[config.mk]
export PLATFORM = ihp-sg13g2
export DESIGN_NAME = cla_seq_add512_flat
export DESIGN_NICKNAME = d
export VERILOG_FILES = /design/src/rtl/cla_seq_add512_pkg.sv /design/src/rtl/cla_seq_add512_if.sv /design/src/rtl/cla_seq_add512_cla32.sv /design/src/rtl/cla_seq_add512.sv /design/src/flat_wrapper.sv
export SDC_FILE = /design/constraint.sdc
export NUM_CORES = 2
export LEC_CHECK = 0
export BUFFER_PORTS_ARGS = -buffer_cell sg13g2_buf_2
export CORE_AREA = 22 22 512 515
export DETAILED_ROUTE_END_ITERATION = 10
export DIE_AREA = 0 0 534 537
export HOLD_SLACK_MARGIN = 0.1
export PLACE_DENSITY = 0.82
export SLEW_MARGIN = 20
export SYNTH_ARGS = -nofsm -noshare
export SYNTH_HDL_FRONTEND = slang
export SYNTH_SLANG_ARGS = --single-unit
[constraint.sdc]
create_clock -name clk -period 6.37 [get_ports clk]
set_input_delay 1.274 -clock clk [delete_from_list [all_inputs] [get_ports clk]]
set_output_delay 1.274 -clock clk [all_outputs]
set_load 0.1 [all_outputs]
[src/rtl/cla_seq_add512_pkg.sv]
// Shared definitions for the word-serial 512-bit adder: state encodings
// and default geometry (32-bit words, 16 words per operand).
package cla_seq_pkg;

   localparam int W_DEF     = 32;
   localparam int WORDS_DEF = 16;

   typedef enum logic [1:0] {
      S_IDLE = 2'd0,
      S_RUN  = 2'd1,
      S_DONE = 2'd2
   } state_t;

endpackage

[src/rtl/cla_seq_add512_if.sv]
// Operand/result bus of the word-serial adder.
//
// Handshake: a transfer happens on a rising clock edge where valid and
// ready are both high. in_ready is high only in IDLE and in_valid is ignored
// elsewhere; out_valid stays high with sum_out/cout held until the edge where
// out_ready is high. Neither ready nor valid depends combinationally on the
// other side's signal. abort cancels an operation in RUN or DONE and blocks
// acceptance while in IDLE. state mirrors the controller state for debug.
interface cla_seq_add512_if #(
   parameter int W     = 32,
   parameter int WORDS = 16
);
   import cla_seq_pkg::*;

   logic               in_valid;
   logic               in_ready;
   logic               cin;
   logic [WORDS*W-1:0] a_in;
   logic [WORDS*W-1:0] b_in;
   logic               abort;
   logic               out_valid;
   logic               out_ready;
   logic [WORDS*W-1:0] sum_out;
   logic               cout;
   logic               busy;
   state_t             state;

   modport master (
      output in_valid, cin, a_in, b_in, abort, out_ready,
      input  in_ready, out_valid, sum_out, cout, busy, state
   );

   modport slave (
      input  in_valid, cin, a_in, b_in, abort, out_ready,
      output in_ready, out_valid, sum_out, cout, busy, state
   );

endinterface

[src/rtl/cla_seq_add512_cla32.sv]
// 32-bit carry-lookahead adder: 4-bit groups with group generate/propagate
// and a lookahead chain over the eight groups.
module cla32 (
   input  logic [31:0] a,
   input  logic [31:0] b,
   input  logic        ci,
   output logic [31:0] s,
   output logic        cout
);

   logic [31:0] g;
   logic [31:0] p;
   logic [31:0] c;
   logic [7:0]  gg;
   logic [7:0]  gp;
   logic [8:0]  gc;

   // Bit/group generate-propagate, group carries, then in-group carries.
   always_comb begin
      g  = a & b;
      p  = a ^ b;
      c  = '0;
      gg = '0;
      gp = '0;
      gc = '0;
      for (int k = 0; k < 8; k++) begin
         gg[k] = g[4*k+3]
               | (p[4*k+3] & g[4*k+2])
               | (p[4*k+3] & p[4*k+2] & g[4*k+1])
               | (p[4*k+3] & p[4*k+2] & p[4*k+1] & g[4*k]);
         gp[k] = &p[4*k +: 4];
      end
      gc[0] = ci;
      for (int k = 0; k < 8; k++) begin
         gc[k+1] = gg[k] | (gp[k] & gc[k]);
      end
      for (int k = 0; k < 8; k++) begin
         c[4*k] = gc[k];
         for (int i = 1; i < 4; i++) begin
            c[4*k+i] = g[4*k+i-1] | (p[4*k+i-1] & c[4*k+i-1]);
         end
      end
      s    = p ^ c;
      cout = gc[8];
   end

endmodule

[src/rtl/cla_seq_add512.sv]
// Word-serial WORDS*W-bit adder: one CLA32 is reused once per cycle,
// least-significant word first, with the carry chained through carry_reg.
// W must equal the CLA32 width (32); 2**IDX_W must cover WORDS.
module cla_seq_add512
   import cla_seq_pkg::*;
#(
   parameter int W     = W_DEF,
   parameter int WORDS = WORDS_DEF,
   parameter int IDX_W = 4
) (
   input logic               clk,
   input logic               rst_n,
   cla_seq_add512_if.slave   bus
);

   localparam logic [IDX_W-1:0] LAST_IDX = IDX_W'(WORDS - 1);

   state_t             state;
   state_t             next_state;
   logic [IDX_W-1:0]   idx;
   logic               carry_reg;
   logic [WORDS*W-1:0] a_reg;
   logic [WORDS*W-1:0] b_reg;
   logic [WORDS*W-1:0] sum_reg;
   logic               cout_reg;

   logic               accept;
   logic               last_word;
   logic [W-1:0]       word_a;
   logic [W-1:0]       word_b;
   logic [W-1:0]       word_sum;
   logic               word_cout;

   // abort wins over in_valid, so nothing is taken on an aborting cycle
   assign accept    = (state == S_IDLE) && bus.in_valid && !bus.abort;
   assign last_word = (idx == LAST_IDX);

   assign word_a = a_reg[idx*W +: W];
   assign word_b = b_reg[idx*W +: W];

   cla32 u_cla (
      .a    (word_a),
      .b    (word_b),
      .ci   (carry_reg),
      .s    (word_sum),
      .cout (word_cout)
   );

   // State register
   always_ff @(posedge clk or negedge rst_n) begin
      if (!rst_n) begin
         state <= S_IDLE;
      end else begin
         state <= next_state;
      end
   end

   // Next-state: abort or consumption returns to IDLE
   always_comb begin
      next_state = state;
      case (state)
         S_IDLE: begin
            if (accept) next_state = S_RUN;
         end
         S_RUN: begin
            if (bus.abort)      next_state = S_IDLE;
            else if (last_word) next_state = S_DONE;
         end
         S_DONE: begin
            if (bus.abort || bus.out_ready) next_state = S_IDLE;
         end
         default: next_state = S_IDLE;
      endcase
   end

   // Outputs decoded from the state register only
   always_comb begin
      bus.in_ready  = (state == S_IDLE);
      bus.out_valid = (state == S_DONE);
      bus.busy      = (state == S_RUN) || (state == S_DONE);
      bus.state     = state;
      bus.sum_out   = sum_reg;
      bus.cout      = cout_reg;
   end

   // Datapath: latch operands, then write back one sum word per RUN cycle
   always_ff @(posedge clk or negedge rst_n) begin
      if (!rst_n) begin
         idx       <= '0;
         carry_reg <= 1'b0;
         a_reg     <= '0;
         b_reg     <= '0;
         sum_reg   <= '0;
         cout_reg  <= 1'b0;
      end else begin
         case (state)
            S_IDLE: begin
               if (accept) begin
                  a_reg     <= bus.a_in;
                  b_reg     <= bus.b_in;
                  carry_reg <= bus.cin;
                  idx       <= '0;
                  sum_reg   <= '0;
               end
            end
            S_RUN: begin
               if (bus.abort) begin
                  // partial sum is left as-is
                  idx <= '0;
               end else begin
                  sum_reg[idx*W +: W] <= word_sum;
                  carry_reg           <= word_cout;
                  if (last_word) begin
                     cout_reg <= word_cout;
                     idx      <= '0;
                  end else begin
                     idx <= idx + 1'b1;
                  end
               end
            end
            S_DONE: begin
               if (bus.abort) idx <= '0;
            end
            default: idx <= '0;
         endcase
      end
   end

endmodule

[src/flat_wrapper.sv]
// flat-port wrapper written by rule: the top's interface ports become plain ports
module cla_seq_add512_flat import cla_seq_pkg::*;
#(
   parameter int W     = W_DEF,
   parameter int WORDS = WORDS_DEF,
   parameter int IDX_W = 4
)
  (clk, rst_n, bus_in_valid, bus_cin, bus_a_in, bus_b_in, bus_abort, bus_out_ready, bus_in_ready, bus_out_valid, bus_sum_out, bus_cout, bus_busy, bus_state);
  cla_seq_add512_if #(.W(W), .WORDS(WORDS)) bus_i ();
  input logic clk;
  input logic rst_n;
  input wire logic [$bits(bus_i.in_valid)-1:0] bus_in_valid;
  input wire logic [$bits(bus_i.cin)-1:0] bus_cin;
  input wire logic [$bits(bus_i.a_in)-1:0] bus_a_in;
  input wire logic [$bits(bus_i.b_in)-1:0] bus_b_in;
  input wire logic [$bits(bus_i.abort)-1:0] bus_abort;
  input wire logic [$bits(bus_i.out_ready)-1:0] bus_out_ready;
  output wire logic [$bits(bus_i.in_ready)-1:0] bus_in_ready;
  output wire logic [$bits(bus_i.out_valid)-1:0] bus_out_valid;
  output wire logic [$bits(bus_i.sum_out)-1:0] bus_sum_out;
  output wire logic [$bits(bus_i.cout)-1:0] bus_cout;
  output wire logic [$bits(bus_i.busy)-1:0] bus_busy;
  output wire logic [$bits(bus_i.state)-1:0] bus_state;
  assign bus_i.in_valid = bus_in_valid;
  assign bus_i.cin = bus_cin;
  assign bus_i.a_in = bus_a_in;
  assign bus_i.b_in = bus_b_in;
  assign bus_i.abort = bus_abort;
  assign bus_i.out_ready = bus_out_ready;
  assign bus_in_ready = bus_i.in_ready;
  assign bus_out_valid = bus_i.out_valid;
  assign bus_sum_out = bus_i.sum_out;
  assign bus_cout = bus_i.cout;
  assign bus_busy = bus_i.busy;
  assign bus_state = bus_i.state;
  cla_seq_add512 #(.W(W), .WORDS(WORDS), .IDX_W(IDX_W)) u_core (.clk(clk), .rst_n(rst_n), .bus(bus_i));
endmodule
==> impl_metrics.tcl <==
set metrics [dict create \
    clkLatencyLatePin_ps 450 \
    num_rows 130 \
    clock.fmax_ghz 0.199 \
    grt_first_pass_wirelength_um 511000 \
    synth-main-ff-cell "dfrbpq_1" \
    final_net_count 7919 \
    coreArea_um2 241000 \
    path_clk_slew_ps 30 \
    tritoncts "done" \
    rr_worst_depth 19 \
    path_category_of_the_worst_min_delay_check "flop to flop" \
    fanout_violations 1 \
    grt_use_total_pct 16.4 \
    run_status "finished, violations left" \
    cts_max_path_buffers 4 \
    post_place_instance_area_um2 139000 \
    postLayoutCellArea_um2 150000 \
    yosysSeqAreaShare_pct 60.4 \
    final_hold_viol_count 0 \
    reg_power_share_pct 50.9 \
    drv_cap 0 \
    finalWirelength_um 379000 \
    pin_count_of_the_biggest_net_entering_global_routing 17 \
    worst_slew_pin_slew_ps 1030 \
    dp_hpwl_um 309000 \
    p_switching_mw 8.19 \
    rsz_0062_raised_after_global_routing "no" \
    setup_ws_ps 1350 \
    die_y_um 537 \
    finish.cell_count_without_fillers 6893 \
    power_density_nw_per_um2 209 \
    synth_top_area_share_pct 60.4 \
    internal_power_mw 23.3 \
    synthesis.nets 5877 \
    category_of_the_worst_setup_path_capture_point "flop" \
    area_growth_pct 20.1 \
    ys_seq_elements 1544 \
    yosys_warnings 1 \
    h-tree-depth 5 \
    remaining_drc_errors 0 \
    total_leakage_power_nw 7030 \
    first_pass_iters 5 \
    report.final.slew_viol_count 0 \
    detail-route-antenna-nets 0 \
    final.setup_skew_ps 26.1 \
    avgSynthCellArea_um2 25.8 \
    gpl.final_weighted_congestion 0.683 \
    reg2reg_slack_ps 1350 \
    cp-startpoint "u_core.idx[0]" \
    cts.sink_count 1544 \
    vias 51000 \
    cts_resized 0 \
    share_clk_of_total_power_pct 27.3 \
    syn-instance-count 4847 \
    ys_types 39 \
    dp_slack_ps 1380 \
    yosysTopAreaCell "dfrbpq_1" \
    reg2reg_from "u_core.idx[0]" \
    arrival_ps 5320 \
    irDropWorstVdd_mv 7.43 \
    cts_made_buffers 243 \
    critical_path_class "flop to flop" \
    post_drt_wl_per_cell_um 54.9 \
    max_slew_margin_pct 59.0 \
    io_buffer_count 1547 \
    first_global_vias 52000 \
    initial_core_util_pct 52.1 \
    post_synth_main_area_contributors "dfrbpq_1 60%, mux2_1 16%, mux4_1 9.3%" \
    synth_area_um2 125000 \
    final_period_minus_worst_setup_slack_ps 5020 \
    number_of_drc_violations_after_detailed_routing_iteration_0 4317 \
    drt-vias-per-instance 7.40 \
    setup_viol 0 \
    global_route_congestion_overflow_total 0 \
    total_power_mw 31.5 \
    min_from "u_core.bus.sum_out[456]" \
    min_to "u_core.bus.sum_out[456]" \
    critical_path_required_time_ps 6680 \
    well_tap_count 0 \
    area_enclosed_by_the_die_boundary_um2 287000 \
    fin_setup_tns_ps 0 \
    timing.hold.worst_path_depth 2 \
    grt_antenna_before_repair 9 \
    post-cts-setup-buffers 0 \
    share_comb_of_total_power_pct 21.8 \
    fin_crit_sh_pct 78.8 \
    clockRootBuffer "buf_16" \
    num_io_pins 1548 \
    crit_path_start_kind "flop" \
    violations "max-fanout violations" \
    ctsHoldBuffers 0 \
    cp_max_fo 8 \
    layout-drive-gt1-share_pct 26.6 \
    die-width_um 534 \
    switching_share_of_total_power_pct 26.0 \
    numPlacedInstances 6644 \
    worstReg2RegEnd "u_core.bus.sum_out[474]" \
]
==> cell usage in the layout (no fill, tap or decap), types with 2 or more instances in the layout <==
master	n
buf_2	1567
dfrbpq_1	1544
mux2_1	1099
buf_1	681
nand2_1	313
mux4_1	306
o21ai_1	293
buf_16	246
a22oi_1	210
inv_1	190
nor2_1	72
and2_1	63
xnor2_1	48
a21o_1	46
nor3_1	40
a21oi_1	27
nand3_1	23
or2_1	19
xor2_1	18
nand2b_1	17
nor2b_1	16
a221oi_1	9
nand2_2	8
or3_1	7
and4_1	4
nand4_1	3
and3_1	3
nand3b_1	3
nor3_2	3
nor4_1	2
nor4_2	2
a21o_2	2
a21oi_2	2
nor2_2	2
==> area by class of cell <==
| class | instances | area, um^2 |
|---|---|---|
| clock buffers | 246 | 11200 |
| fillers | 10200 | 90100 |
| multi-input cells | 2663 | 43400 |
| clock inverters | 2 | 10.9 |
| repair buffers | 2249 | 19200 |
| flip-flops and latches | 1544 | 75600 |
| inverters | 188 | 1020 |
| diodes | 1 | 5.44 |
==> power by group through the flow <==
stage / sequential, mW / clock (mW) / combinational, mW
after floorplan: 16.5 / 0 / 3.88
after detailed placement: 16.0 / 0 / 6.80
after global placement: 16.0 / 0 / 6.69
after global routing: 16.1 / 8.84 / 7.28
after CTS: 16.0 / 8.50 / 6.86
final: 16.0 / 8.58 / 6.86
==> how the worst max path moves through the flow <==
stage,endpoint,slack (ps),cells past startpoint
global route,u_core.bus.sum_out[474],1010,19
CTS,u_core.bus.sum_out[474],1320,19
finish,u_core.bus.sum_out[474],1350,19
detailed placement,u_core.bus.sum_out[474],1380,19
floorplan,bus_busy,3500,4
global placement,u_core.bus.sum_out[122],1490,19
==> critical path, stage by stage, from the launching register on <==
cell	delay (ps)
dfrbpq_1	400
buf_2	240
buf_2	180
buf_2	230
buf_2	250
buf_1	350
mux4_1	320
mux4_1	260
or2_1	170
nor2b_1	100
o21ai_1	200
nand4_1	360
nand3_1	180
and2_1	140
a221oi_1	80
nand2b_1	110
xnor2_1	750
buf_1	380
a22oi_1	110
inv_1	60
==> Yosys cell counts, drive strengths merged (7+ instances only) <==
master	number
xnor2	48
nor2	74
nand2b	17
mux2	1099
dfrbpq	1544
buf	452
nand2	321
a21o	48
nor3	43
and2	63
mux4	306
a21oi	29
a221oi	9
o21ai	293
nor2b	17
nand3	23
inv	188
or3	7
xor2	18
or2	19
a22oi	210
==> stage by stage <==
step | hold slack (ps) | utilization (%)
final | 285 | 62.5
after global routing | 293 | 62.5
after CTS | 284 | 62.5
after detailed placement | 277 | 57.9
after global placement | 271 | 57.9
after floorplan | 299 | -
==> logic make-up (layout without fill, tap and decap cells) <==
| logic type | after synthesis | count (layout) | share of synthesized area (%) |
|---|---|---|---|
| DFF | 1544 | 1544 | 60.4 |
| and+or+nand+nor | 603 | 603 | 3.93 |
| buffers and inverters | 640 | 2685 | 4.94 |
| muxes | 1405 | 1405 | 25.2 |
| AOI/OAI and AO/OA | 589 | 589 | 4.75 |
| other | 0 | 1 | 0 |
| xor gates and xnor gates | 66 | 66 | 0.765 |
==> metal layers <==
metal / vias to the layer above / routed length [um] / track usage [%]
Metal1: 23100 / - / -
Metal2: 25300 / 167000 / 35.3
Metal3: 2401 / 188000 / 29.2
Metal4: 197 / 19600 / 1.10
Metal5: - / 4070 / 0.470
Note: power is estimated with default switching activity, not from simulation.
